**config.mk**
```make
export PLATFORM = ihp-sg13g2
export DESIGN_NAME = rd_chunk_scheduler
export DESIGN_NICKNAME = d
export VERILOG_FILES = /design/src/rtl/rd_chunk_scheduler.sv
export SDC_FILE = /design/constraint.sdc
export NUM_CORES = 1
export LEC_CHECK = 0
export ABC_CLOCK_PERIOD_IN_PS = 2550
export BUFFER_PORTS_ARGS = -buffer_cell sg13g2_buf_4
export CORE_UTILIZATION = 57
export CTS_CLUSTER_SIZE = 6
export DETAILED_ROUTE_END_ITERATION = 12
export HOLD_SLACK_MARGIN = 0.05
export PLACE_DENSITY = 0.89
export SYNTH_ARGS = -nofsm -noshare
export SYNTH_HDL_FRONTEND = slang
export SYNTH_SLANG_ARGS = --single-unit
```
**constraint.sdc**
```tcl
create_clock -name trn_clk -period 2.55 [get_ports trn_clk]
set_clock_uncertainty 0.15 [all_clocks]
set_input_delay 0.51 -clock trn_clk [delete_from_list [all_inputs] [get_ports trn_clk]]
set_output_delay 0.51 -clock trn_clk [all_outputs]
set_load 0.01 [all_outputs]
```
**src/rtl/rd_chunk_scheduler.sv**
```systemverilog
// Splits a host read job into chunks that never cross a 4 KB boundary or exceed
// the max read request, and issues them to the read TLP generator under a credit cap.
module rd_chunk_scheduler #(
   parameter int MAX_RD_QW       = 64,
   parameter int MAX_OUTSTANDING = 8,
   parameter int JOB_QW_W        = 19
) (
   input  logic                trn_clk,
   input  logic                reset_n,
   input  logic                job_valid,
   input  logic [63:0]         job_addr,
   input  logic [JOB_QW_W-1:0] job_qwords,
   output logic                job_ready,
   output logic                job_done,
   output logic [63:0]         huge_page_addr,
   output logic [8:0]          qwords_to_rd,
   output logic                read_chunk,
   input  logic                read_chunk_ack,
   input  logic                cpl_chunk_done,
   output logic [4:0]          outstanding,
   output logic                err_underflow
);

   // state   | meaning
   // IDLE    | waiting for a job, job_ready high
   // CALC    | size next chunk, wait for a free credit
   // REQ     | read_chunk held until the generator acks
   // HOLD    | one cycle of stable chunk outputs after ack, then advance pointer
   // DRAIN   | all chunks issued, wait for completions before job_done

   typedef enum logic [2:0] {S_IDLE, S_CALC, S_REQ, S_HOLD, S_DRAIN} state_t;

   localparam logic [9:0] MAX_QW  = 10'(MAX_RD_QW);
   localparam logic [4:0] MAX_OUT = 5'(MAX_OUTSTANDING);

   state_t              state_q, state_d;
   logic [63:0]         cur_addr_q, cur_addr_d;
   logic [JOB_QW_W-1:0] remaining_q, remaining_d;
   logic [8:0]          chunk_q, chunk_d;
   logic                job_ready_q, job_ready_d;
   logic                job_done_q, job_done_d;
   logic [63:0]         hp_addr_q, hp_addr_d;
   logic [8:0]          qwords_q, qwords_d;
   logic                read_chunk_q, read_chunk_d;
   logic [4:0]          out_q, out_d;
   logic                err_q, err_d;

   logic [9:0]          page_room;
   logic [9:0]          cap;
   logic [8:0]          chunk_calc;
   logic                ack_take;

   always_comb begin
      page_room  = 10'd512 - {1'b0, cur_addr_q[11:3]};
      cap        = (page_room < MAX_QW) ? page_room : MAX_QW;
      chunk_calc = (remaining_q < JOB_QW_W'(cap)) ? remaining_q[8:0] : cap[8:0];
      ack_take   = (state_q == S_REQ) && read_chunk_ack;

      state_d      = state_q;
      cur_addr_d   = cur_addr_q;
      remaining_d  = remaining_q;
      chunk_d      = chunk_q;
      job_ready_d  = job_ready_q;
      job_done_d   = 1'b0;
      hp_addr_d    = hp_addr_q;
      qwords_d     = qwords_q;
      read_chunk_d = read_chunk_q;
      out_d        = out_q;
      err_d        = err_q;

      // Completions count in every state; an ack and a completion together cancel.
      if (ack_take && !cpl_chunk_done) begin
         out_d = out_q + 5'd1;
      end else if (!ack_take && cpl_chunk_done) begin
         if (out_q == 5'd0) err_d = 1'b1;
         else               out_d = out_q - 5'd1;
      end

      case (state_q)
         S_IDLE: begin
            job_ready_d = 1'b1;
            if (job_valid) begin
               if (job_qwords != '0) begin
                  cur_addr_d  = job_addr & ~64'h7;
                  remaining_d = job_qwords;
                  job_ready_d = 1'b0;
                  state_d     = S_CALC;
               end else begin
                  job_done_d = 1'b1;
               end
            end
         end
         S_CALC: begin
            chunk_d   = chunk_calc;
            qwords_d  = chunk_calc;
            hp_addr_d = cur_addr_q;
            if (out_q < MAX_OUT) begin
               read_chunk_d = 1'b1;
               state_d      = S_REQ;
            end
         end
         S_REQ: begin
            if (read_chunk_ack) begin
               read_chunk_d = 1'b0;
               state_d      = S_HOLD;
            end
         end
         S_HOLD: begin
            cur_addr_d  = cur_addr_q + {52'd0, chunk_q, 3'd0};
            remaining_d = remaining_q - JOB_QW_W'(chunk_q);
            state_d     = (remaining_d == '0) ? S_DRAIN : S_CALC;
         end
         S_DRAIN: begin
            if (out_q == 5'd0) begin
               job_done_d  = 1'b1;
               job_ready_d = 1'b1;
               state_d     = S_IDLE;
            end
         end
         default: state_d = S_IDLE;
      endcase
   end

   always_ff @(posedge trn_clk or negedge reset_n) begin
      if (!reset_n) begin
         state_q      <= S_IDLE;
         cur_addr_q   <= '0;
         remaining_q  <= '0;
         chunk_q      <= '0;
         job_ready_q  <= 1'b1;
         job_done_q   <= 1'b0;
         hp_addr_q    <= '0;
         qwords_q     <= '0;
         read_chunk_q <= 1'b0;
         out_q        <= '0;
         err_q        <= 1'b0;
      end else begin
         state_q      <= state_d;
         cur_addr_q   <= cur_addr_d;
         remaining_q  <= remaining_d;
         chunk_q      <= chunk_d;
         job_ready_q  <= job_ready_d;
         job_done_q   <= job_done_d;
         hp_addr_q    <= hp_addr_d;
         qwords_q     <= qwords_d;
         read_chunk_q <= read_chunk_d;
         out_q        <= out_d;
         err_q        <= err_d;
      end
   end

   assign job_ready      = job_ready_q;
   assign job_done       = job_done_q;
   assign huge_page_addr = hp_addr_q;
   assign qwords_to_rd   = qwords_q;
   assign read_chunk     = read_chunk_q;
   assign outstanding    = out_q;
   assign err_underflow  = err_q;

endmodule
```
**ihp-sg13g2_excerpts/config.mk**
```make
# From ihp-sg13g2/config.mk (excerpt)
# A value set with ?= is a default, which the design's own settings replace.
export DONT_USE_CELLS += \
sg13g2_lgcp_1 \
sg13g2_sighold \
sg13g2_slgcp_1 \
sg13g2_dfrbp_2
export MIN_ROUTING_LAYER    ?= Metal2
export MAX_ROUTING_LAYER    ?= Metal5
```
**ihp-sg13g2_excerpts/tech.lef**
```lef
# From ihp-sg13g2/lef/sg13g2_tech.lef (excerpt)
LAYER Metal2
  TYPE ROUTING ;
  DIRECTION VERTICAL ;
  PITCH 0.48 ;
  WIDTH 0.20 ;
END Metal2
LAYER Metal3
  TYPE ROUTING ;
  DIRECTION HORIZONTAL ;
  PITCH 0.42 ;
  WIDTH 0.20 ;
END Metal3
LAYER Metal4
  TYPE ROUTING ;
  DIRECTION VERTICAL ;
  PITCH 0.48 ;
  WIDTH 0.20 ;
END Metal4
LAYER Metal5
  TYPE ROUTING ;
  DIRECTION HORIZONTAL ;
  PITCH 0.42 ;
  WIDTH 0.20 ;
END Metal5
# From ihp-sg13g2/lef/sg13g2_stdcell.lef (excerpt)
SITE CoreSite
  CLASS CORE ;
  SIZE 0.48 BY 3.78 ;
END CoreSite
```
**ihp-sg13g2_excerpts/setRC.tcl**
```tcl
# From ihp-sg13g2/setRC.tcl (excerpt)
# Resistance in kohm and capacitance in pF, per um of wire. Final timing uses extracted values instead.
set_layer_rc -layer Metal2 -resistance 2.53519E-03 -capacitance 1.69121E-04
set_layer_rc -layer Metal3 -resistance 1.54329E-03 -capacitance 1.82832E-04
set_layer_rc -layer Metal4 -resistance 6.31424E-04 -capacitance 1.66454E-04
set_layer_rc -layer Metal5 -resistance 6.84051E-04 -capacitance 8.57431E-05
set_wire_rc -signal -resistance 2.07259E-03 -capacitance 1.73072E-04
set_wire_rc -clock -resistance 2.48603E-03 -capacitance 1.44812E-04
```
**ihp-sg13g2_excerpts/cells.lib**
```liberty
/* Parts of the Liberty data used for synthesis and timing (excerpt, values as in the source). It
   holds, for a selection of cell families, the type with the most instances after synthesis of the
   first run. It also covers part of the worst setup path after synthesis of the first run. Delay
   tables are given for some arcs of that path, cut to the rows and columns near its slews and
   loads. Where several tables fit an arc's edges, the slowest sets its delay; tables that set no
   delay on this path are left out. Other cells, attributes and tables are omitted. */
/* ihp-sg13g2/lib/sg13g2_stdcell_typ_1p20V_25C.lib */
library (sg13g2_stdcell_typ_1p20V_25C) {
  delay_model : table_lookup;
  capacitive_load_unit (1,pf);
  leakage_power_unit : "1pW";
  time_unit : "1ns";
  voltage_unit : "1V";
  nom_temperature : 25;
  nom_voltage : 1.2;
  operating_conditions (sg13g2_stdcell_typ_1p20V_25C) {
    process : 1;
    temperature : 25;
    voltage : 1.2;
  }
  lu_table_template (TIMING_DELAY_7x7ds1) {
    variable_1 : input_net_transition;
    variable_2 : total_output_net_capacitance;
  }
  cell (sg13g2_a221oi_1) {
    area : 14.5152;
    pin (Y) {
      direction : "output";
      function : "!((A1*A2)+(B1*B2)+C1)";
      max_capacitance : 0.3;
      timing () {
        related_pin : "C1";
        timing_sense : negative_unate;
        timing_type : combinational;
        when : "(!A1 * !A2 * B1 * !B2)";
        cell_rise (TIMING_DELAY_7x7ds1) {
          index_1 ("0.0186, 0.0966");
          index_2 ("0.001, 0.0234");
          values ( \
            "0.0608354, 0.227885", \
            "0.0892334, 0.26018" \
          );
        }
      }
    }
    pin (A1) {
      direction : "input";
      capacitance : 0.00296655;
    }
    pin (A2) {
      direction : "input";
      capacitance : 0.00300247;
    }
    pin (B1) {
      direction : "input";
      capacitance : 0.00292453;
    }
    pin (B2) {
      direction : "input";
      capacitance : 0.00302059;
    }
    pin (C1) {
      direction : "input";
      capacitance : 0.0028559;
    }
  }
  cell (sg13g2_buf_1) {
    area : 7.2576;
    pin (X) {
      direction : "output";
      function : "A";
      max_capacitance : 0.3;
      timing () {
        related_pin : "A";
        timing_sense : positive_unate;
        timing_type : combinational;
        cell_rise (TIMING_DELAY_7x7ds1) {
          index_1 ("0.0186, 0.0966, 0.174, 0.3294");
          index_2 ("0.0234, 0.039");
          values ( \
            "0.115315, 0.158891", \
            "0.149228, 0.192875", \
            "0.170779, 0.214343", \
            "0.202704, 0.246186" \
          );
        }
      }
    }
    pin (A) {
      direction : "input";
      capacitance : 0.00226339;
    }
  }
  cell (sg13g2_dfrbpq_1) {
    area : 48.9888;
    cell_leakage_power : 510.516;
    pin (Q) {
      direction : "output";
      function : "IQ";
      max_capacitance : 0.3;
    }
    pin (CLK) {
      direction : "input";
      capacitance : 0.00276968;
    }
    pin (D) {
      direction : "input";
      capacitance : 0.00141962;
    }
    pin (RESET_B) {
      direction : "input";
      capacitance : 0.00508666;
    }
    ff (IQ,IQN) {
      clear : "RESET_B'";
      clocked_on : "CLK";
      next_state : "D";
    }
  }
  cell (sg13g2_nand2_1) {
    area : 7.2576;
    cell_leakage_power : 81.2456;
    pin (Y) {
      direction : "output";
      function : "!(A*B)";
      max_capacitance : 0.3;
    }
    pin (A) {
      direction : "input";
      capacitance : 0.00288593;
    }
    pin (B) {
      direction : "input";
      capacitance : 0.00297812;
    }
  }
  cell (sg13g2_nand4_1) {
    area : 10.8864;
    pin (Y) {
      direction : "output";
      function : "!(A*B*C*D)";
      max_capacitance : 0.3;
      timing () {
        related_pin : "D";
        timing_sense : negative_unate;
        timing_type : combinational;
        cell_fall (TIMING_DELAY_7x7ds1) {
          index_1 ("0.0966, 0.174, 0.3294");
          index_2 ("0.001, 0.0234");
          values ( \
            "0.108794, 0.289985", \
            "0.1265, 0.313436", \
            "0.15249, 0.354015" \
          );
        }
      }
    }
    pin (A) {
      direction : "input";
      capacitance : 0.00287103;
    }
    pin (B) {
      direction : "input";
      capacitance : 0.00301034;
    }
    pin (C) {
      direction : "input";
      capacitance : 0.00302907;
    }
    pin (D) {
      direction : "input";
      capacitance : 0.00299934;
    }
  }
  cell (sg13g2_nor2_1) {
    area : 7.2576;
    pin (Y) {
      direction : "output";
      function : "!(A+B)";
      max_capacitance : 0.3;
      timing () {
        related_pin : "B";
        timing_sense : negative_unate;
        timing_type : combinational;
        cell_fall (TIMING_DELAY_7x7ds1) {
          index_1 ("0.0186, 0.0966, 0.174");
          index_2 ("0.001, 0.0234");
          values ( \
            "0.0219387, 0.0737406", \
            "0.0431965, 0.119781", \
            "0.0545436, 0.154157" \
          );
        }
      }
    }
    pin (A) {
      direction : "input";
      capacitance : 0.00304068;
    }
    pin (B) {
      direction : "input";
      capacitance : 0.00291906;
    }
  }
  cell (sg13g2_nor4_1) {
    area : 10.8864;
    pin (Y) {
      direction : "output";
      function : "!(A+B+C+D)";
      max_capacitance : 0.3;
      timing () {
        related_pin : "A";
        timing_sense : negative_unate;
        timing_type : combinational;
        cell_rise (TIMING_DELAY_7x7ds1) {
          index_1 ("0.0186, 0.0966, 0.174");
          index_2 ("0.001, 0.0234");
          values ( \
            "0.11587, 0.382602", \
            "0.141161, 0.408673", \
            "0.158012, 0.427982" \
          );
        }
      }
    }
    pin (A) {
      direction : "input";
      capacitance : 0.00298675;
    }
    pin (B) {
      direction : "input";
      capacitance : 0.003003;
    }
    pin (C) {
      direction : "input";
      capacitance : 0.00297233;
    }
    pin (D) {
      direction : "input";
      capacitance : 0.00283259;
    }
  }
  cell (sg13g2_o21ai_1) {
    area : 9.072;
    cell_leakage_power : 126.64;
    pin (Y) {
      direction : "output";
      function : "!((A1+A2)*B1)";
      max_capacitance : 0.3;
    }
    pin (A1) {
      direction : "input";
      capacitance : 0.00337155;
    }
    pin (A2) {
      direction : "input";
      capacitance : 0.0033406;
    }
    pin (B1) {
      direction : "input";
      capacitance : 0.00320963;
    }
  }
  cell (sg13g2_or4_1) {
    area : 14.5152;
    pin (X) {
      direction : "output";
      function : "(A+B+C+D)";
      max_capacitance : 0.3;
      timing () {
        related_pin : "D";
        timing_sense : positive_unate;
        timing_type : combinational;
        cell_rise (TIMING_DELAY_7x7ds1) {
          index_1 ("0.174, 0.3294, 0.6408");
          index_2 ("0.001, 0.0234, 0.039");
          values ( \
            "0.11793, 0.186683, 0.230225", \
            "0.150864, 0.222901, 0.266401", \
            "0.195099, 0.276421, 0.319606" \
          );
        }
      }
    }
    pin (A) {
      direction : "input";
      capacitance : 0.00258785;
    }
    pin (B) {
      direction : "input";
      capacitance : 0.00249715;
    }
    pin (C) {
      direction : "input";
      capacitance : 0.00246439;
    }
    pin (D) {
      direction : "input";
      capacitance : 0.00238229;
    }
  }
}
```
### Word-level counts from Yosys, hierarchy flattened

Index checks and enable logic that the tools add are counted.

* memory bits (writable): 0
* memory bits (read-only): 0
* input bits: 88
* word-level logic and storage cells: 76
* bits in registers: 168
* output and inout port bits: 82
* latch bits: 0
* memories kept: 0

* magnitude comparators: 3
* div/mod/pow operators: 0
* bitwise logic cells: 1
* multipliers: 0
* reduce and logical (&&, ||, !) cells: 19
* equal/unequal tests: 10
* add/subtract/negate cells: 5
* muxes and demuxes: 28
* shift-type cells: 0

Operator list (count)
* $mux 64: 2
* $pmux 64 s2: 1
* $add 64x12->64: 1
* $mux 19: 2
* $pmux 19 s2: 1
* $logic_not 19->1: 1
* $lt 19x10->1: 1
* $reduce_bool 19->1: 1
* $sub 19x9->19: 1
* $mux 3: 6
* $mux 5: 3
* $pmux 3 s5: 1
* $ne 2x2->1 const B: 6
* $lt 10x7->1 const B: 1
* $mux 10: 1
* $sub 10x9->10 const A: 1
* $mux 9: 1
* $reduce_and 3->1: 3
* $reduce_bool 2->1: 4
* $mux 1: 7
* $eq 3x2->1 const B: 2
* $pmux 1 s2: 3
* $add 5x1->5 const B: 1
* $logic_not 5->1: 1
* other kinds (10): 14

### Logic depth before layout (Yosys ltp)

Gate-level depths: netlist of the first run.

* word-level depth: 6
* gate-level depth with buffers: 12
* gate-level depth less buffers: 8

### Worst setup path after synthesis of the first run

Ideal clock, no wire load.

* path type: input port to flip-flop
* from: in job_qwords[6]
* to: reg cur_addr_q[54]
* cell stages on the path: 9
* arrival: 1664 ps
* buffers on the path: 3
* data required time: 2261 ps
* library setup time: 139 ps
* path slack: 597 ps
* path through: nor4_1 nand4_1 nor4_1 or4_1 buf_2 buf_1 buf_1 nor2_1 a221oi_1

* longest elaborated chain between the ends: 3

Ends and longest elaborated chain
* start: declaration: RTL line 12 `input logic [JOB_QW_W-1:0] job_qwords,`
* $reduce_bool 19->1: RTL line 83 `if (job_qwords != '0) begin`
* $ne 2x2->1 (no source line)
* $reduce_and 3->1 (no source line)
* end signal: assignment: RTL line 139 `cur_addr_q <= cur_addr_d;`
* end: declaration: RTL line 37 `logic [63:0] cur_addr_q, cur_addr_d;`

No other way between the ends.
A chain may end at the register's enable or synchronous reset.

### Use of the excerpt's cells after synthesis of the first run

Cells by type
* dfrbpq_1: count 160, area 7838.2 um^2
* o21ai_1: count 109, area 988.8 um^2
* nand2_1: count 96, area 696.7 um^2
* buf_1: count 77, area 558.8 um^2
* nor2_1: count 72, area 522.5 um^2
* a221oi_1: count 35, area 508.0 um^2
* nand4_1: count 24, area 261.3 um^2
* nor4_1: count 17, area 185.1 um^2
* or4_1: count 2, area 29.0 um^2
* types not in the excerpt (27): count 494, area 5342.5 um^2
* all cells: count 1086, area 16931.1 um^2

### Worst setup path after synthesis of the first run, arc by arc

Ideal clock, no wire load.

* path type: input port to flip-flop
* arrival at the input port: 0.5100 ns

Arc by arc
* nor4_1: timing arc A->Y, edge in and out fall->rise, input slew 0.0000 ns, output load 0.0031 pF, arc delay 0.1351 ns
* nand4_1: timing arc D->Y, edge in and out rise->fall, input slew 0.1148 ns, output load 0.0027 pF, arc delay 0.1272 ns
* nor4_1: timing arc D->Y, edge in and out fall->rise, input slew 0.0824 ns, output load 0.0111 pF, arc delay 0.2130 ns
* or4_1: timing arc D->X, edge in and out rise->rise, input slew 0.2472 ns, output load 0.0027 pF, arc delay 0.1387 ns
* buf_2: timing arc A->X, edge in and out rise->rise, input slew 0.0311 ns, output load 0.0224 pF, arc delay 0.0949 ns
* buf_1: timing arc A->X, edge in and out rise->rise, input slew 0.0568 ns, output load 0.0279 pF, arc delay 0.1445 ns
* buf_1: timing arc A->X, edge in and out rise->rise, input slew 0.1219 ns, output load 0.0300 pF, arc delay 0.1749 ns
* nor2_1: timing arc B->Y, edge in and out rise->fall, input slew 0.1310 ns, output load 0.0028 pF, arc delay 0.0551 ns
* a221oi_1: timing arc C1->Y, edge in and out fall->rise, input slew 0.0370 ns, output load 0.0014 pF, arc delay 0.0706 ns

* arrival: 1.6638 ns
* data required time: 2.2613 ns
* path slack: 0.5975 ns

==> results of run 1 <==
[sequential cells by signal (all words and copies together) (netlist names)]
register        count
cur_addr_q         61
huge_page_addr     61
remaining_q        19
qwords_to_rd        7
outstanding         5
state_q             3
err_underflow       1
job_done            1
job_ready           1
read_chunk          1
[final timing paths]
kind / end / startpoint / slack, ps
max in group asynchronous: huge_page_addr[60] / reset_n / 1330
setup / recovery: cur_addr_q[20] / qwords_to_rd[1] / 300
hold reg to reg: huge_page_addr[22] / huge_page_addr[22] / 140
setup reg to reg: cur_addr_q[20] / qwords_to_rd[1] / 300
hold / removal: huge_page_addr[22] / huge_page_addr[22] / 140
min in group asynchronous: outstanding[1] / reset_n / 340
[logic make-up (layout without fill, tap and decap cells)]
logic type                count (synthesis)  in the layout  synth area share, %
AOI/OAI and AO/OA                       245            245                 15.0
xor gates and xnor gates                 25             25                 2.14
DFF                                     160            160                 46.3
other                                     1              5               0.0429
muxes                                    52             52                 5.57
buffers and inverters                   163            393                 7.16
and+or+nand+nor                         440            440                 23.8
[power breakdown]
group	internal [W]	switching (W)
clock network	0.00186	0.000852
registers	0.00497	0.000697
logic	0.00189	0.00208
[critical path, delay by kind of cell (launching register included)]
kind,cells,cell delay [ps]
simple gates,5,1010
buf+inv,1,230
compound gates,3,450
flops,1,300
[layout make-up]
cell class | count | area (µm²) | area share [%]
Clock buffer | 49 | 1500 | 7.20
Inverter | 60 | 332 | 1.59
Multi-Input combinational cell | 762 | 7870 | 37.7
Sequential cell | 160 | 7840 | 37.5
Tie cell | 5 | 36.3 | 0.174
Timing Repair Buffer | 284 | 3300 | 15.8
[synthesized netlist by cell type (12+ instances only)]
cell type and n:
nand2b_1 25, buf_1 77, mux2_1 52, nand4_1 24
and4_1 13, xnor2_1 17, nor4_1 17, or2_1 12
nand3_1 59, o21ai_1 109, a22oi_1 23, nor2b_1 17
buf_2 17, inv_1 59, a21o_1 20, and2_1 23
nor3_1 40, nor2_1 72, a221oi_1 35, dfrbpq_1 160
nand2_1 96, a21oi_1 57
[per-stage QoR]
stage,hold slack (ps),util [%],setup slack [ps]
after floorplan,123,-,597
after global placement,125,66.3,228
after detailed placement,129,66.3,174
after CTS,139,71.5,326
after global routing,144,71.5,140
final,136,71.5,300
[metal layers]
layer	up-vias	part of all wire (%)
Metal5	-	0.093
Metal4	9	5.4
Metal1	4416	-
Metal2	4144	51
Metal3	376	43
==> flow_metrics.env, run 1 <==
export IMPL_syn_area_um2=16900
export IMPL_grt_pass1_vias=8697
export IMPL_drv_slew=0
export IMPL_final_cell_mix="buf_4 (167), dfrbpq_1 (160), o21ai_1 (109)"
export IMPL_grt_busiest_layer="Metal2"
export IMPL_place_area_um2=19400
export IMPL_gp_congestion=0.529
export IMPL_drtIter0Drc=764
export IMPL_crit_chain="a22oi_1, or3_1, a21o_1, and4_1, nor4_1, buf_1, nand4_1, o21ai_1, nand2b_1"
export IMPL_die_h_um=207
export IMPL_nets=1410
export IMPL_wl_metal2_mm=19.9
export IMPL_setup_viol=0
export IMPL_viasPerCell=6.78
export IMPL_drc_errors=0
export IMPL_finalPower_w=0.0123
export IMPL_antenna_found_initial=0
export IMPL_postCtsSetupBuffers=0
export IMPL_ctsResizeCount=0
export IMPL_wire_per_inst_um=29.4
export IMPL_dp_hpwl_mm=29.9
export IMPL_synthTopCellsByArea="dfrbpq_1 (46%), o21ai_1 (5.8%), mux2_1 (5.6%)"
export IMPL_synth_yosys_warnings=1
export IMPL_metal4WireLength_mm=2.08
export IMPL_ys_types=36
export IMPL_status="finished with violations"
export IMPL_crit_fanout=8
export IMPL_die_area_um2=43000
export IMPL_min_period_over_period_pct=88.2
export IMPL_diodes=0
export IMPL_clk_pin_slew_ps=30
export IMPL_wl_metal3_mm=16.7
export IMPL_startpoint_type="flip-flop"
export IMPL_cts_sinks=160
export IMPL_coreArea_um2=29200
export IMPL_initial_core_util_pct=57.9
export IMPL_fill_cells=1318
export IMPL_cts_buffer_depth=3
export IMPL_power_leakage_nw=688
export IMPL_drv_fanout=1
export IMPL_critPathRequiredTime_ps=2650
export IMPL_grt_ovfl_total=0
export IMPL_cts_tree="built"
export IMPL_ios=170
export IMPL_crit_type="flip-flop to flip-flop"
export IMPL_failed_checks="fanout limit"
export IMPL_yosys_area_top_type_share_pct=46.3
export IMPL_hold_viol=0
export IMPL_yosysTopAreaCell="dfrbpq_1"
export IMPL_areaGrowthSynthToFinish_pct=23.4
export IMPL_final_common_cell="buf_4"
export IMPL_final_antenna_net_count=0
export IMPL_grtUsageTotal_pct=12.0
export IMPL_hp_class="flip-flop to flip-flop"
export IMPL_slew_headroom_pct=84.2
export IMPL_ctsHoldBuffers=0
export IMPL_place_inst=1271
export IMPL_whs_path_depth=2
export IMPL_grt_max_degree=17
export IMPL_numCtsBuffers=49
export IMPL_pwr_density_cell_nw_per_um2=591
export IMPL_seq_area_frac_synth_pct=46.3
export IMPL_ir_worst_vdd_mv=10.5
export IMPL_drive_gt1_share_pct=18.0
export IMPL_grt_pass1_wl_mm=60.0
export IMPL_netlist_instances=1086
export IMPL_die_x_um=207
export IMPL_syn_avg_cell_area_um2=15.6
export IMPL_tns_ps=0
export IMPL_drt_total_wl_mm=38.7
export IMPL_portBuffers=161
export IMPL_use_metal2_pct=30.5
export IMPL_period_needed_ps=2250
export IMPL_clk_insertion_delay_late_ps=370
export IMPL_rows=45
export IMPL_synth_main_ff_cell="dfrbpq_1"
export IMPL_final_cells=1320
export IMPL_maxCapViolCount=0
export IMPL_cts_root_buf="buf_8"
export IMPL_slowest_stage="dfrbpq_1"
export IMPL_rsz0062_at_grt="false"
export IMPL_tightestPinTransition_ps=395
export IMPL_cpPeakStageDelay_ps=300
export IMPL_via_count=8945
export IMPL_crit_arrival_ps=2350
export IMPL_htreeDepth=5
export IMPL_synth_seq_cells=160
export IMPL_tap_cells=0
export IMPL_drtPass1Iterations=5
export IMPL_gr_usage_metal3_pct=18.2
export IMPL_metal4_usage_pct=0.632
export IMPL_fin_area_um2=20900
export IMPL_end_kind="flip-flop"
export IMPL_reg2reg_depth=9
export IMPL_fmax_mhz=444
No activity file was read; power rests on OpenSTA's default activity.
==> run 2, diff against run 1 <==
--- a/config.mk
+++ b/config.mk
@@ -7,6 +7,7 @@
 export LEC_CHECK = 0
 export ABC_CLOCK_PERIOD_IN_PS = 2550
 export BUFFER_PORTS_ARGS = -buffer_cell sg13g2_buf_4
+export CORE_MARGIN = 20
 export CORE_UTILIZATION = 57
 export CTS_CLUSTER_SIZE = 6
 export DETAILED_ROUTE_END_ITERATION = 12
==> run 2 against run 1 <==
Against the previous run:
- die area rose by 4.9%
- clock power barely moved
- setup slack got worse by 16 ps
- global-route usage fell by 0.63 points
- critical endpoint is now cur_addr_q[29]
- critical path depth rose by 1
- via count rose by 0.29%
- the run still ends with fanout limit unresolved
- hold slack improved by 1.9 ps
- fmax fell by 0.71%
- design area rose by 0.13%
==> flow_metrics.env, run 2 (synthesized netlist as in run 1, its figures left out) <==
export IMPL_swShare_pct=29.4
export IMPL_final_common_cell="buf_4"
export IMPL_die_h_um=212
export IMPL_portBuffers=161
export IMPL_grt_pass1_wl_mm=60.3
export IMPL_die_area_um2=45100
export IMPL_areaGrowthSynthToFinish_pct=23.5
export IMPL_drv_slew=0
export IMPL_cts_root_buf="buf_8"
export IMPL_clk_insertion_delay_late_ps=370
export IMPL_pwr_density_cell_nw_per_um2=592
export IMPL_cpPeakStageDelay_ps=340
export IMPL_hp_class="flip-flop to flip-flop"
export IMPL_cts_tree="built"
export IMPL_wl_metal2_mm=20.4
export IMPL_viasPerCell=6.81
export IMPL_min_period_over_period_pct=88.9
export IMPL_crit_fanout=8
export IMPL_numCtsBuffers=49
export IMPL_slew_headroom_pct=83.9
export IMPL_power_leakage_nw=648
export IMPL_drtPass1Iterations=5
export IMPL_wire_per_inst_um=29.8
export IMPL_dp_hpwl_mm=30.0
export IMPL_fmax_mhz=441
export IMPL_drive_gt1_share_pct=18.2
export IMPL_antenna_found_initial=0
export IMPL_ir_worst_vdd_mv=7.58
export IMPL_status="finished with violations"
export IMPL_power_frac_clock_pct=21.9
export IMPL_place_inst=1268
export IMPL_startpoint_type="flip-flop"
export IMPL_crit_chain="a22oi_1, or3_1, a21o_1, and4_1, buf_1, buf_1, nor4_1, a21oi_1, o21ai_1, nand3_1"
export IMPL_coreArea_um2=28600
export IMPL_setup_ws_ps=284
export IMPL_grt_max_degree=17
export IMPL_initial_core_util_pct=59.2
export IMPL_crit_arrival_ps=2350
export IMPL_period_needed_ps=2270
export IMPL_p_sw_w=0.00365
export IMPL_crit_type="flip-flop to flip-flop"
export IMPL_diodes=0
export IMPL_clk_pin_slew_ps=30
export IMPL_tightestPinTransition_ps=403
export IMPL_drt_total_wl_mm=39.3
export IMPL_final_cells=1317
export IMPL_grt_ovfl_total=0
export IMPL_rsz0062_at_grt="false"
export IMPL_via_count=8971
export IMPL_cts_sinks=160
export IMPL_critPathRequiredTime_ps=2630
export IMPL_postCtsSetupBuffers=0
export IMPL_fin_area_um2=20900
export IMPL_grtUsageTotal_pct=11.4
export IMPL_ios=170
export IMPL_slowest_stage="nor4_1"
export IMPL_die_x_um=212
export IMPL_nets=1407
export IMPL_end_kind="flip-flop"
export IMPL_finalPower_w=0.0124
export IMPL_wl_metal3_mm=16.5
export IMPL_grt_pass1_vias=8484
export IMPL_setup_viol=0
export IMPL_final_antenna_net_count=0
export IMPL_ctsHoldBuffers=0
export IMPL_crit_buf_inv=2
export IMPL_comb_power_share_pct=32.5
export IMPL_ctsResizeCount=0
export IMPL_metal4WireLength_mm=2.34
export IMPL_maxCapViolCount=0
export IMPL_cts_buffer_depth=3
export IMPL_p_int_w=0.00874
export IMPL_drc_errors=0
export IMPL_failed_checks="fanout limit"
export IMPL_seqPwrFrac_pct=45.7
export IMPL_gp_congestion=0.542
export IMPL_tap_cells=0
export IMPL_drtIter0Drc=646
export IMPL_critPathMostFrequentCell="buf_1"
export IMPL_tns_ps=0
export IMPL_dp_slack_ps=286
export IMPL_final_cell_mix="buf_4 (170), dfrbpq_1 (160), o21ai_1 (109)"
export IMPL_htreeDepth=5
export IMPL_place_area_um2=19400
export IMPL_drv_fanout=1
export IMPL_hold_viol=0
export IMPL_cp_top_family="simple AND/OR/NAND/NOR gates"
export IMPL_rows=44
run 2: worst paths after layout:
kind                               startpoint                  to  slack, ps  cells past startpoint
min                        huge_page_addr[14]  huge_page_addr[14]        140                      2
max reg2reg                   qwords_to_rd[1]      cur_addr_q[29]        280                     10
max in group asynchronous             reset_n  huge_page_addr[35]       1390                      4
min reg2reg                huge_page_addr[14]  huge_page_addr[14]        140                      2
min in group asynchronous             reset_n      cur_addr_q[17]        200                      1
max                           qwords_to_rd[1]      cur_addr_q[29]        280                     10
run 2: through the flow:
step                      hold WS, ps  utilization, %
after global routing              136            73.2
after floorplan                   123               -
after global placement            126            67.9
final                             138            73.2
after detailed placement          136            67.9
after CTS                         142            73.2
run 2: worst register-to-register path: cells and delay by family (launching register included):
kind | cells | stage delay, ps
buffers and inverters | 2 | 310
flip-flops | 1 | 290
AO/OA/AOI/OAI | 4 | 560
AND/OR/NAND/NOR | 4 | 820
run 2: area by class of cell:
type                            instances  area [µm²]
Inverter                               60         332
Clock buffer                           49        1500
Fill cell                            1250        7660
Multi-Input combinational cell        762        7870
Timing Repair Buffer                  281        3330
Tie cell                                5        36.3
Sequential cell                       160        7840
run 2: power groups by stage:
stage / Combinational, W / Sequential, W / Clock, W
6_report: 0.00402 / 0.00566 / 0.00271
5_1_grt: 0.00439 / 0.00576 / 0.00283
4_1_cts: 0.00401 / 0.00565 / 0.00271
3_5_place_dp: 0.00395 / 0.00565 / 0
2_1_floorplan: 0.00258 / 0.00543 / 0
3_3_place_gp: 0.00380 / 0.00561 / 0
run 2: layer usage:
| metal | share of wire [%] | global-route usage [%] | vias up |
|---|---|---|---|
| Metal2 | 52 | 30.0 | 4130 |
| Metal3 | 42 | 16.8 | 430 |
| Metal5 | 0.053 | 0 | - |
| Metal1 | - | - | 4409 |
| Metal4 | 6.0 | 0.295 | 2 |
